<file path="src/rtl/assoc_buffer_arbiter.sv">
// Round-robin arbiter that serialises NUM_REQ lookup/update requests onto one
// associative_buffer port and returns the buffer's pre-update data/hit flag.
module assoc_buffer_arbiter #(
  parameter int NUM_REQ   = 4,
  parameter int KEY_SIZE  = 4,
  parameter int DATA_SIZE = 4
) (
  input  logic                          clk,
  input  logic                          async_nreset,
  input  logic [NUM_REQ-1:0]            req,
  input  logic [2*NUM_REQ-1:0]          req_op,
  input  logic [KEY_SIZE*NUM_REQ-1:0]   req_key,
  input  logic [DATA_SIZE*NUM_REQ-1:0]  req_data,
  input  logic                          pause,
  output logic [NUM_REQ-1:0]            gnt,
  output logic [NUM_REQ-1:0]            rsp_valid,
  output logic [DATA_SIZE-1:0]          rsp_data,
  output logic                          rsp_hit,
  output logic                          busy,
  output logic                          buf_en,
  output logic [1:0]                    buf_ctrl,
  output logic [KEY_SIZE-1:0]           buf_key,
  output logic [DATA_SIZE-1:0]          buf_data_in,
  input  logic [DATA_SIZE-1:0]          buf_data_out,
  input  logic                          buf_valid
);

  localparam int          IW      = $clog2(NUM_REQ);
  localparam logic [1:0]  OP_NONE = 2'd0;

  typedef enum logic [1:0] {IDLE, ISSUE, RESP} state_e;

  state_e        state, state_nxt;
  logic [IW-1:0] last;
  logic [IW-1:0] idx;
  logic [1:0]    op_q;
  logic [IW-1:0] win_idx;
  logic          win_found;
  logic          start;

  // Index 'k' positions after 'base', wrapping at NUM_REQ (need not be a power of two).
  function automatic logic [IW-1:0] rr_idx(input logic [IW-1:0] base, input int k);
    int c;
    c = int'(base) + k;
    if (c >= NUM_REQ) c = c - NUM_REQ;
    return IW'(c);
  endfunction

  // Search starts just after the last served requester, so it ends up lowest priority.
  always_comb begin
    // NOTE: every always_comb output gets a default first, so no path can infer a latch.
    win_found = 1'b0;
    win_idx   = '0;
    for (int k = 1; k <= NUM_REQ; k++) begin
      if (!win_found && req[rr_idx(last, k)]) begin
        win_found = 1'b1;
        win_idx   = rr_idx(last, k);
      end
    end
  end

  assign start = (state == IDLE) && !pause && win_found;

  always_ff @(posedge clk or negedge async_nreset) begin
    if (!async_nreset) state <= IDLE;
    else               state <= state_nxt;
  end

  always_comb begin
    state_nxt = state;
    case (state)
      IDLE:    if (start) state_nxt = ISSUE;
      ISSUE:   state_nxt = RESP;
      RESP:    state_nxt = IDLE;
      default: state_nxt = IDLE;
    endcase
  end

  // Operation latch, response capture and round-robin pointer.
  always_ff @(posedge clk or negedge async_nreset) begin
    if (!async_nreset) begin
      last        <= IW'(NUM_REQ - 1);
      idx         <= '0;
      op_q        <= OP_NONE;
      buf_key     <= '0;
      buf_data_in <= '0;
      rsp_data    <= '0;
      rsp_hit     <= 1'b0;
    end else begin
      // NOTE: state registers use non-blocking assignment so every flop samples pre-edge values.
      if (start) begin
        idx         <= win_idx;
        op_q        <= req_op[2*int'(win_idx) +: 2];
        buf_key     <= req_key[KEY_SIZE*int'(win_idx) +: KEY_SIZE];
        buf_data_in <= req_data[DATA_SIZE*int'(win_idx) +: DATA_SIZE];
      end
      if (state == ISSUE) begin
        rsp_data <= buf_data_out;
        rsp_hit  <= buf_valid;
      end
      if (state == RESP) last <= idx;
    end
  end

  // Strobes are decoded from state and latched index only; no req-to-gnt path.
  always_comb begin
    gnt       = '0;
    rsp_valid = '0;
    buf_en    = 1'b0;
    buf_ctrl  = OP_NONE;
    busy      = (state != IDLE);
    case (state)
      ISSUE: begin
        gnt[idx] = 1'b1;
        buf_en   = 1'b1;
        buf_ctrl = op_q;
      end
      RESP:    rsp_valid[idx] = 1'b1;
      default: ;
    endcase
  end

endmodule

</file>
<file path="config.mk">
export PLATFORM = asap7
export DESIGN_NAME = assoc_buffer_arbiter
export DESIGN_NICKNAME = d
export VERILOG_FILES = /design/src/rtl/assoc_buffer_arbiter.sv
export SDC_FILE = /design/constraint.sdc
export NUM_CORES = 1
export LEC_CHECK = 0
export BUFFER_PORTS_ARGS = -buffer_cell BUFx2_ASAP7_75t_R
export CORE_MARGIN = 1.5
export CORE_UTILIZATION = 51
export CORNER = BC
export DETAILED_ROUTE_END_ITERATION = 8
export GPL_TIMING_DRIVEN = 0
export PLACE_DENSITY = 0.86
export SLEW_MARGIN = 30
export SYNTH_ARGS = -nofsm -noshare
export SYNTH_HDL_FRONTEND = slang
export SYNTH_SLANG_ARGS = --single-unit
</file>
<file path="constraint.sdc">
# times in ps, capacitances in fF
create_clock -name clk -period 444 [get_ports clk]
set_clock_uncertainty 15 [all_clocks]
set_input_delay 44.4 -clock clk [delete_from_list [all_inputs] [get_ports clk]]
set_output_delay 44.4 -clock clk [all_outputs]
set_load 10 [all_outputs]
</file>
==> results of run 1 <==
[power by group]
group	switching, W	internal (W)	leakage [nW]
clock network	0.0000207	0.0000121	0.174
logic	0.000182	0.000124	12.1
registers	0.0000164	0.000108	2.41
total	0.000219	0.000245	14.7
[cell families (layout without fill, tap and decap cells)]
kind of cell	count (synthesis)	after routing	share of synthesized area (%)
AOI/OAI and AO/OA	46	46	25.5
buffers and inverters	38	119	10.3
DFF	21	21	39.2
other	1	21	0.215
and+or+nand+nor	57	57	24.7
[worst max path at each step]
stage	startpoint	to	slack [ps]	cells after the start
floorplan	state[0]	gnt[0]	219	4
detailed placement	req[3]	buf_data_in[3]	233	8
global route	state[0]	rsp_valid[1]	187	5
CTS	state[0]	rsp_valid[2]	195	5
finish	state[0]	rsp_valid[1]	195	5
global placement	req[3]	buf_data_in[1]	234	8
[state kept, by name, summed over array words and instances, names as in the netlist]
name         cells
buf_data_in      4
rsp_hit          1
op_q             2
state            2
last             2
rsp_data         4
idx              2
buf_key          4
[area by class of cell]
class                           count  area (um2)
Inverter                           29        1.28
Multi-Input combinational cell    103        10.2
Timing Repair Buffer               77        5.61
Sequential cell                    21        7.96
Tie cell                           21       0.919
Tap cell                           44        1.28
Buffer                              9       0.816
Clock buffer                        4       0.292
Fill cell                         231        8.82
[stage by stage]
stage / hold slack [ps] / setup WS [ps] / util, % / instance area [um2] / total power (W)
4_1_cts: 0.718 / 195 / 76.1 / 28.3 / 0.000466
2_1_floorplan: 3.61 / 219 / - / 21.2 / 0.000376
3_5_place_dp: 32.6 / 233 / 75.3 / 28.0 / 0.000434
6_report: 10.6 / 195 / 76.3 / 28.4 / 0.000464
3_3_place_gp: 32.8 / 234 / 75.3 / 28.0 / 0.000433
5_1_grt: 11.2 / 187 / 76.3 / 28.4 / 0.000479
[per-layer routing]
layer  wire length (um)  global-route usage (%)  vias to the layer above  share of wire, %
M1                    -                       -                      725                 -
M7                    0                       0                        -                 0
M4                   39                    2.05                       64               7.9
M2                  173                    13.3                      923                35
M6                    0                       0                        0                 0
M3                  217                    13.5                      109                44
M5                   65                    5.79                        0                13
[placed cells by master (no fill, tap or decap)]
cell	n
BUFx2	87
AND2x2	31
INVx1	28
DFFASRHQNx1	21
TIEHIx1	21
AO21x1	16
AND3x1	14
OA21x2	14
AO221x1	11
NOR2x1	3
OR3x1	3
NAND2x1	2
OR4x1	2
AOI221x1	2
BUFx6f	2
OR3x2	1
INVx2	1
OA211x2	1
BUFx3	1
OAI21x1	1
AOI21x1	1
OR2x2	1
[worst register-to-register path, stage delays in order (launching register included)]
cell	delay, ps
DFFASRHQNx1	58
AOI221x1	30
OAI21x1	19
BUFx2	25
AND2x2	20
OA21x2	14
AO221x1	14
==> key figures, run 1 <==
Drt
  – Routed WL: between 400 and 500 um
  – DR vias/cell: a little under 6
  – Post-route ant nets: 0
  – DR DRC count: 0
  – DR WL/cell: 1.61 um
  – Initial drt markers: 36
  – First drt pass iteration count: 2
  – Via count: 1821

Setup path
  – FF-to-FF setup slack: 236 ps
  – Crit path max-delay family: buffers and inverters
  – Most used cell, CP: BUFx2
  – Reg2reg path depth: 6
  – CP Cell Sequence: INVx1 -> BUFx2 -> NOR2x1 -> AND3x1 -> BUFx2
  – Buf/Inv on CP: 3
  – CP required: approximately 380 ps
  – CP max stage cell: DFFASRHQNx1
  – Reg2reg start: last[0]
  – Type of origin of the critical path: flop
  – Worst-path fanout max: 10
  – Crit path kind: reg -> out
  – Worst path arrival time: between 150 and 200 ps
  – Critical Path End Type: output port
  – Crit-path max cell delay: around 48 ps
  – Reg2reg end: op_q[0]

Synthesis
  – Sequential element share of the synthesized area: 39.2%
  – Mapped Cells: 163
  – Top cell type's share of synthesized area: about two fifths
  – Top-count cell post-synth: AND2x2
  – Synth top area cells: DFFASRHQNx1 (39%), AND2x2 (13%), AO221x1 (7.9%)
  – Ys Warns: 1
  – Top cells by count, synth: AND2x2 (31), INVx1 (28), DFFASRHQNx1 (21)
  – Main flop type after synthesis: DFFASRHQNx1
  – Mean Syn Cell Area: 0.125 um2
  – Yosys reg bits: 21
  – Mapped Area: about 20 um2
  – Distinct cells, synth: 22
  – Asr flop ratio synth: between 90% and 100%
  – Synth area leader: DFFASRHQNx1

Clocking
  – CTS tree: built
  – Worst-path clk slew: around 25 ps
  – CTS Root Cell: BUFx2
  – Setup Buffers After CTS: 0
  – CTS HTree Levels: 1
  – Clock Latency Late Sink: around 34 ps
  – CTS Buf Count: 3
  – Worst-case clock buffer depth: 2
  – Post-cts sizing count: 0
  – Hold Buf Count CTS: 0
  – Clk sinks: 21

Global routing
  – Vias in the first global route: 1723
  – Largest net degree at the start of global routing: 22
  – Total GRT Usage: about 7.0%
  – Total grt overflow: 0
  – First-pass GRT wire length: 791 um

STA
  – RSZ-0062 raised after global routing: false
  – Max Slew Vio Count: 0
  – Post-route clock period utilization: a little under three fifths
  – Max transition margin: around 77%
  – Worst Tran Pin Value: 72.3 ps
  – # setup viols final: 0
  – Final hold vios: 0
  – Tmin final: 249 ps
  – Fmax: 4.02 GHz
  – Setup TNS: 0 ps

Die
  – Die ar.: approximately 87 um2
  – Die Wd: just over 9 um
  – Io pins: slightly below 80
  – Die Y: a little over 9 um
  – Row cnt: 22
  – Initial Utilization: between 50% and 60%
  – Core area: 37.2 um2

Cells and area
  – Antenna cell count: 0
  – Synth-to-Final Area Change: 39.7%
  – Share of cells above drive strength 1: roughly 53%
  – Fin cells: 308
  – # nets final: 317

Place
  – RD Place Congestion: ~0.50
  – Detailed Place HPWL: roughly 410 um
  – Buffers on Ports: 76
  – Placed cells: about 300

Status
  – Outcome: complete, no violations

Hold path
  – Hold WC Path Type: in -> async

Power
  – Max VDD drop: around 0.0042 V
  – Leak pwr: around 15 nW
  – P per Cell Area: 16300 nW/um2

Flow run
  – # Max-Cap Violations: 0
No activity file was read; power rests on OpenSTA's default activity.
==> inputs of run 2 (changes only) <==
--- a/config.mk
+++ b/config.mk
@@ -5,13 +5,14 @@
 export SDC_FILE = /design/constraint.sdc
 export NUM_CORES = 1
 export LEC_CHECK = 0
+export ABC_AREA = 1
 export BUFFER_PORTS_ARGS = -buffer_cell BUFx2_ASAP7_75t_R
 export CORE_MARGIN = 1.5
-export CORE_UTILIZATION = 51
+export CORE_UTILIZATION = 47
 export CORNER = BC
 export DETAILED_ROUTE_END_ITERATION = 8
 export GPL_TIMING_DRIVEN = 0
-export PLACE_DENSITY = 0.86
+export PLACE_DENSITY = 0.79
 export SLEW_MARGIN = 30
 export SYNTH_ARGS = -nofsm -noshare
 export SYNTH_HDL_FRONTEND = slang
==> constraint.sdc (replaced) <==
# times in ps, capacitances in fF
create_clock -name clk -period 200 [get_ports clk]
set_clock_uncertainty 15 [all_clocks]
set_input_delay 20 -clock clk [delete_from_list [all_inputs] [get_ports clk]]
set_output_delay 20 -clock clk [all_outputs]
set_load 10 [all_outputs]
==> run 2 against run 1 <==
Compared with the run above:
- the flow now finishes with violations (setup timing)
- register-to-register slack got worse by 300 ps
- clock power increased to 3.3 times the previous value
- first-iteration DRC count decreased by 2.8%
- non-clock buffer count grew 86
- via count grew 49%
- synthesized area rose by 36%
- die area up 32%
- sequential share of layout area is 11 points lower
- utilization increased by 2.2 points
- sequential power grew to 2.5 times the previous value
==> key figures, run 2 <==
Status
  – Outcome: complete, but fails checks (was complete, no violations)
  – Failing checks: setup timing

Die
  – Io pins: 77 (unchanged)
  – Die Wd: 10.7 um (was 9.31 um)
  – Die Y: 10.7 um (was 9.31 um)
  – Core area: 58.0 um2 (was 37.2 um2)
  – Row cnt: 28 (was 22)
  – Initial Utilization: 47.8% (was 54.6%)
  – Die ar.: 114 um2 (was 86.7 um2)

Cells and area
  – # nets final: 492 (was 317)
  – Top flop regs: buf_data_in: 4 flops, buf_key: 4 flops, rsp_data: 4 flops (unchanged)
  – Most frequent cells in the layout: BUFx2 (124), INVx1 (51), AOI21x1 (45), NOR2x1 (30) (was BUFx2 (87), AND2x2 (31), INVx1 (28), DFFASRHQNx1 (21), TIEHIx1 (21))
  – Fill cell count: 262 (was 231)
  – Antenna cell count: 0 (unchanged)
  – Fin cells: 495 (was 308)
  – Final instance area: 45.5 um2 (was 28.4 um2)
  – Most common cell after layout, fill and taps aside: BUFx2 (unchanged)
  – Synth-to-Final Area Change: 64.1% (was 39.7%)
  – Share of cells above drive strength 1: 49.4% (was 52.7%)

Global routing
  – GR M4 Demand/Resource: 3.44% (was 2.05%)
  – Vias in the first global route: 2740 (was 1723)
  – Largest net degree at the start of global routing: 22 (unchanged)
  – Total GRT Usage: 8.42% (was 7.00%)
  – Total grt overflow: 0 (unchanged)
  – GRT Max-Usage Layer: M3 (unchanged)
  – M3 GRT Util: 17.8% (was 13.5%)
  – GRT M2 Usage: 17.3% (was 13.3%)
  – First-pass GRT wire length: 1240 um (was 791 um)

Setup path
  – Critical Path End Type: flop (was output port)
  – CP Cell Sequence: BUFx6f -> BUFx12f -> XOR2x2 -> OAI21x1 -> BUFx3 -> AOI21x1 -> AOI21x1 -> NAND2x2 -> BUFx6f -> NAND2x2 -> AOI21x1 -> NAND2x1 -> NAND2x1 (was INVx1 -> BUFx2 -> NOR2x1 -> AND3x1 -> BUFx2)
  – Buf/Inv on CP: 4 (was 3)
  – Crit path kind: reg -> reg (was reg -> out)
  – Reg2reg start: last[0] (unchanged)
  – FF-to-FF setup slack: -63 ps (was 236 ps)
  – Most used cell, CP: AOI21x1 (was BUFx2)
  – Crit-path max cell delay: 47 ps (was 48 ps)
  – Crit path launch: last[0] (was state[0])
  – Type of origin of the critical path: flop (unchanged)
  – Crit path max-delay family: buffers and inverters (unchanged)
  – CP required: 210 ps (was 385 ps)
  – Worst path arrival time: 273 ps (was 189 ps)
  – Worst-path fanout max: 7 (was 10)
  – CP max stage cell: DFFASRHQNx1 (unchanged)

Drt
  – Post-route ant nets: 0 (unchanged)
  – DR WL M4: 87 um (was 39 um)
  – WL M3: 394 um (was 217 um)
  – DR vias/cell: 5.48 (was 5.91)
  – DR WL/cell: 1.60 um (was 1.61 um)
  – First drt pass iteration count: 4 (was 2)
  – DR DRC count: 0 (unchanged)
  – Routed WL: 794 um (was 496 um)
  – Via count: 2711 (was 1821)
  – Initial drt markers: 35 (was 36)
  – M2 Wirelength: 278 um (was 173 um)

Synthesis
  – Mean Syn Cell Area: 0.111 um2 (was 0.125 um2)
  – Sequential element share of the synthesized area: 28.7% (was 39.2%)
  – Synth area leader: DFFASRHQNx1 (unchanged)
  – Top-count cell post-synth: INVx1 (was AND2x2)
  – Top cell type's share of synthesized area: 28.7% (was 39.2%)
  – Asr flop ratio synth: 100% (unchanged)
  – Mapped Area: 27.7 um2 (was 20.3 um2)
  – Yosys reg bits: 21 (unchanged)
  – Synth top area cells: DFFASRHQNx1 (29%), AOI21x1 (19%), NOR2x1 (11%) (was DFFASRHQNx1 (39%), AND2x2 (13%), AO221x1 (7.9%))
  – Ys Warns: 1 (unchanged)
  – Main flop type after synthesis: DFFASRHQNx1 (unchanged)
  – Distinct cells, synth: 20 (was 22)
  – Top cells by count, synth: INVx1 (55), AOI21x1 (45), NOR2x1 (36) (was AND2x2 (31), INVx1 (28), DFFASRHQNx1 (21))
  – Mapped Cells: 250 (was 163)

STA
  – Setup TNS: -694 ps (was 0 ps)
  – Post-route clock period utilization: 132%
  – Fmax: approximately 3.8 GHz
  – # setup viols final: 13 (was 0)
  – RSZ-0062 raised after global routing: true (was false)
  – Worst Tran Pin Value: 73.5 ps (was 72.3 ps)
  – Max Slew Vio Count: 0 (unchanged)
  – Final hold vios: 0 (unchanged)
  – Worst setup margin: -63.0 ps (was 195 ps)
  – Max transition margin: 77.0% (was 77.4%)
  – Tmin final: about 260 ps
  – Worst hold margin: 1.24 ps (was 10.6 ps)

Clocking
  – Clock Latency Late Sink: 36 ps (was 34 ps)
  – CTS Root Cell: BUFx2 (unchanged)
  – CTS Buf Count: 3 (unchanged)
  – CTS tree: built (unchanged)
  – Worst-path clk slew: 30 ps (was 25 ps)
  – Clk sinks: 21 (unchanged)
  – Worst-case clock buffer depth: 2 (unchanged)
  – CTS HTree Levels: 1 (unchanged)

Hold path
  – Hold_sp: buf_valid
  – Hold WC Path Type: in -> reg (was in -> async)

Power
  – Leak pwr: 26.2 nW (was 14.7 nW)
  – P per Cell Area: 55800 nW/um2 (was 16300 nW/um2)
  – Tot Pwr: 0.00254 W (was 0.000464 W)
  – Max VDD drop: 0.0141 V (was 0.00415 V)

Flow run
  – # Max-Cap Violations: 0 (unchanged)

Place
  – Detailed Place HPWL: 503 um (was 414 um)
  – Placed cells: 402 (was 303)
  – Buffers on Ports: 76 (unchanged)
  – Placed inst area: 36.0 um2 (was 28.0 um2)
  – RD Place Congestion: 0.522 (was 0.496)
run 2: per-stage QoR:
| step | setup slack, ps | utilization (%) |
|---|---|---|
| 2_1_floorplan | -47.7 | - |
| 3_3_place_gp | -60.0 | 62.1 |
| 3_5_place_dp | -61.6 | 62.1 |
| 4_1_cts | -56.3 | 76.4 |
| 5_1_grt | -71.3 | 78.5 |
| 6_report | -63.0 | 78.5 |
run 2: worst paths after layout:
kind                             endpoint  cells past startpoint
setup / recovery                  op_q[1]                     13
hold / removal                    rsp_hit                      4
setup reg to reg                  op_q[1]                     13
hold reg to reg            buf_data_in[2]                      3
max in group asynchronous         last[0]                      4
min in group asynchronous     rsp_data[3]                      4
run 2: cells by family (layout without fill, tap and decap cells):
kind of cell | Yosys count | after routing | synth area share, %
AND/OR/NAND/NOR | 98 | 98 | 32.5
flip-flops | 21 | 21 | 28.7
AO/OA/AOI/OAI | 61 | 61 | 24.7
XOR/XNOR | 2 | 2 | 1.16
other | 1 | 21 | 0.158
buffers and inverters | 67 | 236 | 12.8
run 2: area by class of cell:
cell class              count  area, um2  share of cell area (%)
plain buffers               8       1.33                    2.92
clock buffers               4      0.452                   0.993
inverters                  58       2.70                    5.93
multi-input cells         161       16.9                    37.1
flip-flops and latches     21       7.96                    17.5
well taps                  56       1.63                    3.59
tie cells                  21      0.919                    2.02
repair buffers            164       13.5                    29.7
repair inverters            2      0.117                   0.256
run 2: power breakdown:
group / total [W] / leakage, nW / switching [W] / internal, W
Clock: 0.000109 / 0.359 / 0.0000544 / 0.0000545
Combinational: 0.00211 / 23.4 / 0.00123 / 0.000882
Sequential: 0.000316 / 2.48 / 0.0000422 / 0.000274
Total: 0.00254 / 26.2 / 0.00133 / 0.00121
run 2: per-layer routing:
metal | part of all wire (%) | vias to the layer above
M4 | 11 | 31
M6 | 0 | 0
M3 | 50 | 183
M2 | 35 | 1383
M5 | 4.4 | 0
M1 | - | 1114
M7 | 0 | -
run 2: worst min-delay path, cell delays in order:
cell    delay [ps]
BUFx2           10
BUFx2           12
BUFx2           12
AO21x1          14
run 2: what timing repair did:
item                                    4_1_cts  5_1_grt
endpoints found under the hold margin        36        0
cloned                                        5        0
hold buffers                                 53        0
resized for setup                            38       19
endpoints found under the setup margin       22       22
setup buffers                                26        6
pin swaps                                    26        9
==> inputs of run 3 (changes only) <==
--- a/config.mk
+++ b/config.mk
@@ -8,11 +8,11 @@
 export ABC_AREA = 1
 export BUFFER_PORTS_ARGS = -buffer_cell BUFx2_ASAP7_75t_R
 export CORE_MARGIN = 1.5
-export CORE_UTILIZATION = 47
+export CORE_UTILIZATION = 52
 export CORNER = BC
 export DETAILED_ROUTE_END_ITERATION = 8
 export GPL_TIMING_DRIVEN = 0
-export PLACE_DENSITY = 0.79
+export PLACE_DENSITY = 0.83
 export SLEW_MARGIN = 30
 export SYNTH_ARGS = -nofsm -noshare
 export SYNTH_HDL_FRONTEND = slang
==> constraint.sdc (replaced) <==
# times in ps, capacitances in fF
create_clock -name clk -period 290 [get_ports clk]
set_clock_uncertainty 15 [all_clocks]
set_input_delay 29 -clock clk [delete_from_list [all_inputs] [get_ports clk]]
set_output_delay 29 -clock clk [all_outputs]
set_load 10 [all_outputs]
==> run 3 against run 2 <==
Compared with the run above:
- the run now ends clean
- total power shrank 45%
- worst setup slack improved by 77 ps
- register-to-register slack improved by 77 ps
- wire length shrank 23%
- hold slack got worse by 0.87 ps
- critical path depth decreased by 2
- final area down 19%
- via count down 14%
- non-clock buffer count is 77 lower
- sequential power fell by 30%
- combinational power decreased by 48%
- largest cell class unchanged
- largest power group unchanged
==> key figures, run 3 (synthesized netlist as in run 2, its figures left out) <==
Status
  – Outcome: complete, no violations (was complete, but fails checks)

Place
  – Buffers on Ports: 76 (unchanged)
  – RD Place Congestion: 0.525 (was 0.522)
  – Detailed Place HPWL: 507 um (was 503 um)
  – Placed cells: 398 (was 402)

Power
  – Clock power frac: 5.3% (was 4.3%)
  – Max VDD drop: 0.0112 V (was 0.0141 V)
  – Combinational group share of total power: 78.7% (was 83.2%)
  – Flop pwr share: 16.0% (was 12.5%)
  – P_int: 0.000583 W (was 0.00121 W)
  – Net Sw Frac: 57.9% (was 52.3%)
  – Sw power: 0.000802 W (was 0.00133 W)
  – P per Cell Area: 37600 nW/um2 (was 55800 nW/um2)
  – Leak pwr: 18.7 nW (was 26.2 nW)
  – Tot Pwr: 0.00138 W (was 0.00254 W)

Setup path
  – Crit path kind: reg -> reg (unchanged)
  – Critical Path End Type: flop (unchanged)
  – Worst path arrival time: 283 ps (was 273 ps)
  – Reg2reg start: last[0] (unchanged)
  – Crit path launch: last[0] (unchanged)
  – Worst-path fanout max: 10 (was 7)
  – Type of origin of the critical path: flop (unchanged)
  – CP required: 298 ps (was 210 ps)

Drt
  – DR DRC count: 0 (unchanged)
  – DR WL M4: 81 um (was 87 um)
  – Post-route ant nets: 0 (unchanged)
  – WL M3: 273 um (was 394 um)
  – Via count: 2328 (was 2711)
  – M2 Wirelength: 226 um (was 278 um)
  – Initial drt markers: 9 (was 35)
  – DR vias/cell: 5.65 (was 5.48)
  – Routed WL: 613 um (was 794 um)
  – DR WL/cell: 1.49 um (was 1.60 um)
  – First drt pass iteration count: 2 (was 4)

STA
  – Tmin final: 276 ps (was 263 ps)
  – Worst Tran Pin Value: 85.9 ps (was 73.5 ps)
  – # setup viols final: 0 (was 13)
  – Post-route clock period utilization: 95.1% (was 132%)
  – RSZ-0062 raised after global routing: false (was true)
  – Setup TNS: 0 ps (was -694 ps)
  – Fmax: 3.63 GHz (was 3.80 GHz)
  – Max transition margin: 73.2% (was 77.0%)
  – Final hold vios: 0 (unchanged)
  – Max Slew Vio Count: 0 (unchanged)

Clocking
  – Clk sinks: 21 (unchanged)
  – CTS HTree Levels: 1 (unchanged)
  – CTS tree: built (unchanged)
  – Clock Latency Late Sink: 35 ps (was 36 ps)
  – CTS Buf Count: 3 (unchanged)
  – Worst-case clock buffer depth: 2 (unchanged)
  – CTS Root Cell: BUFx2 (unchanged)
  – Worst-path clk slew: 28 ps (was 30 ps)

Cells and area
  – Fin cells: 412 (was 495)
  – Most frequent cells in the layout: BUFx2 (93), INVx1 (55), AOI21x1 (45), NOR2x1 (36), NAND2x1 (34) (was BUFx2 (124), INVx1 (51), AOI21x1 (45), NOR2x1 (30))
  – Most common cell after layout, fill and taps aside: BUFx2 (unchanged)
  – Top flop regs: buf_data_in: 4 flops, buf_key: 4 flops, rsp_data: 4 flops (unchanged)
  – Share of cells above drive strength 1: 33.1% (was 49.4%)
  – Antenna cell count: 0 (unchanged)
  – # nets final: 413 (was 492)
  – Synth-to-Final Area Change: 32.9% (was 64.1%)

Flow run
  – # Max-Cap Violations: 0 (unchanged)

Die
  – Core area: 51.2 um2 (was 58.0 um2)
  – Io pins: 77 (unchanged)
  – Die ar.: 106 um2 (was 114 um2)
  – Row cnt: 26 (was 28)
  – Die Y: 10.3 um (was 10.7 um)
  – Initial Utilization: 54.2% (was 47.8%)
  – Die Wd: 10.3 um (was 10.7 um)

Global routing
  – Total GRT Usage: 7.17% (was 8.42%)
  – Total grt overflow: 0 (unchanged)
  – Vias in the first global route: 2217 (was 2740)
  – First-pass GRT wire length: 1030 um (was 1240 um)
  – Largest net degree at the start of global routing: 20 (was 22)

Hold path
  – Hold WC Path Type: in -> reg (unchanged)
  – Hold_sp: req_op[7] (was buf_valid)
-- run 3: cell types whose count changed in the layout (fill, tap and decap cells not counted), sizes merged --
cell	before	now
INV	60	58
BUF	176	99
-- run 3: worst max-delay path, stage by stage, from the launching register on --
cell,delay [ps]
DFFASRHQNx1,46
BUFx6f,19
BUFx12f,16
XOR2x2,30
OAI21x1,16
AOI21x1,13
AOI21x1,12
NAND2x1,13
INVx1,37
AOI21x1,21
NAND2x1,11
AOI21x1,8
-- run 3: timing repair --
item,CTS,global route
resized for setup,0,0
hold buffers,9,1
setup buffers,0,0
endpoints found under the hold margin,26,1
-- run 3: per-layer routing --
metal	track usage [%]	vias to the layer above	share of wire (%)
M1	-	956	-
M2	15.2	1184	37
M3	13.5	155	45
M4	3.94	33	13
M5	2.54	0	5.2
M6	0	0	0
M7	0	-	0
-- run 3: final timing paths --
| kind | end | slack, ps | depth (start not counted) |
|---|---|---|---|
| hold / removal | op_q[1] | 0.4 | 5 |
| max in group asynchronous | buf_key[0] | 208 | 5 |
| setup reg to reg | buf_data_in[1] | 14 | 11 |
| setup / recovery | buf_data_in[1] | 14 | 11 |
| min in group asynchronous | last[1] | 2 | 4 |
| hold reg to reg | state[1] | 30 | 1 |
-- run 3: final cells by class --
cell class	instances	area (um2)
sequential	21	7.96
buffer	9	0.962
timing repair buffer	86	6.27
tie	21	0.919
tap	52	1.52
fill	278	14.3
inverter	58	2.58
multi-input combinational	161	16.2
clock buffer	4	0.452
-- run 3: power by group through the flow --
stage | sequential (W) | combinational, W | clock, W
global placement | 0.000225 | 0.00108 | 0
floorplan | 0.000223 | 0.000945 | 0
finish | 0.000221 | 0.00109 | 0.0000730
detailed placement | 0.000225 | 0.00109 | 0
global route | 0.000225 | 0.00114 | 0.0000760
CTS | 0.000222 | 0.00110 | 0.0000738
-- run 3: stage by stage --
stage	setup WS (ps)	hold WS [ps]	area [um2]	utilization, %
floorplan	39.0	-11.8	28.6	-
global placement	23.1	26.4	35.7	69.7
detailed placement	23.0	26.2	35.7	69.7
CTS	16.6	0.187	36.8	71.9
global route	5.77	0.153	36.8	72.0
finish	14.3	0.368	36.8	72.0
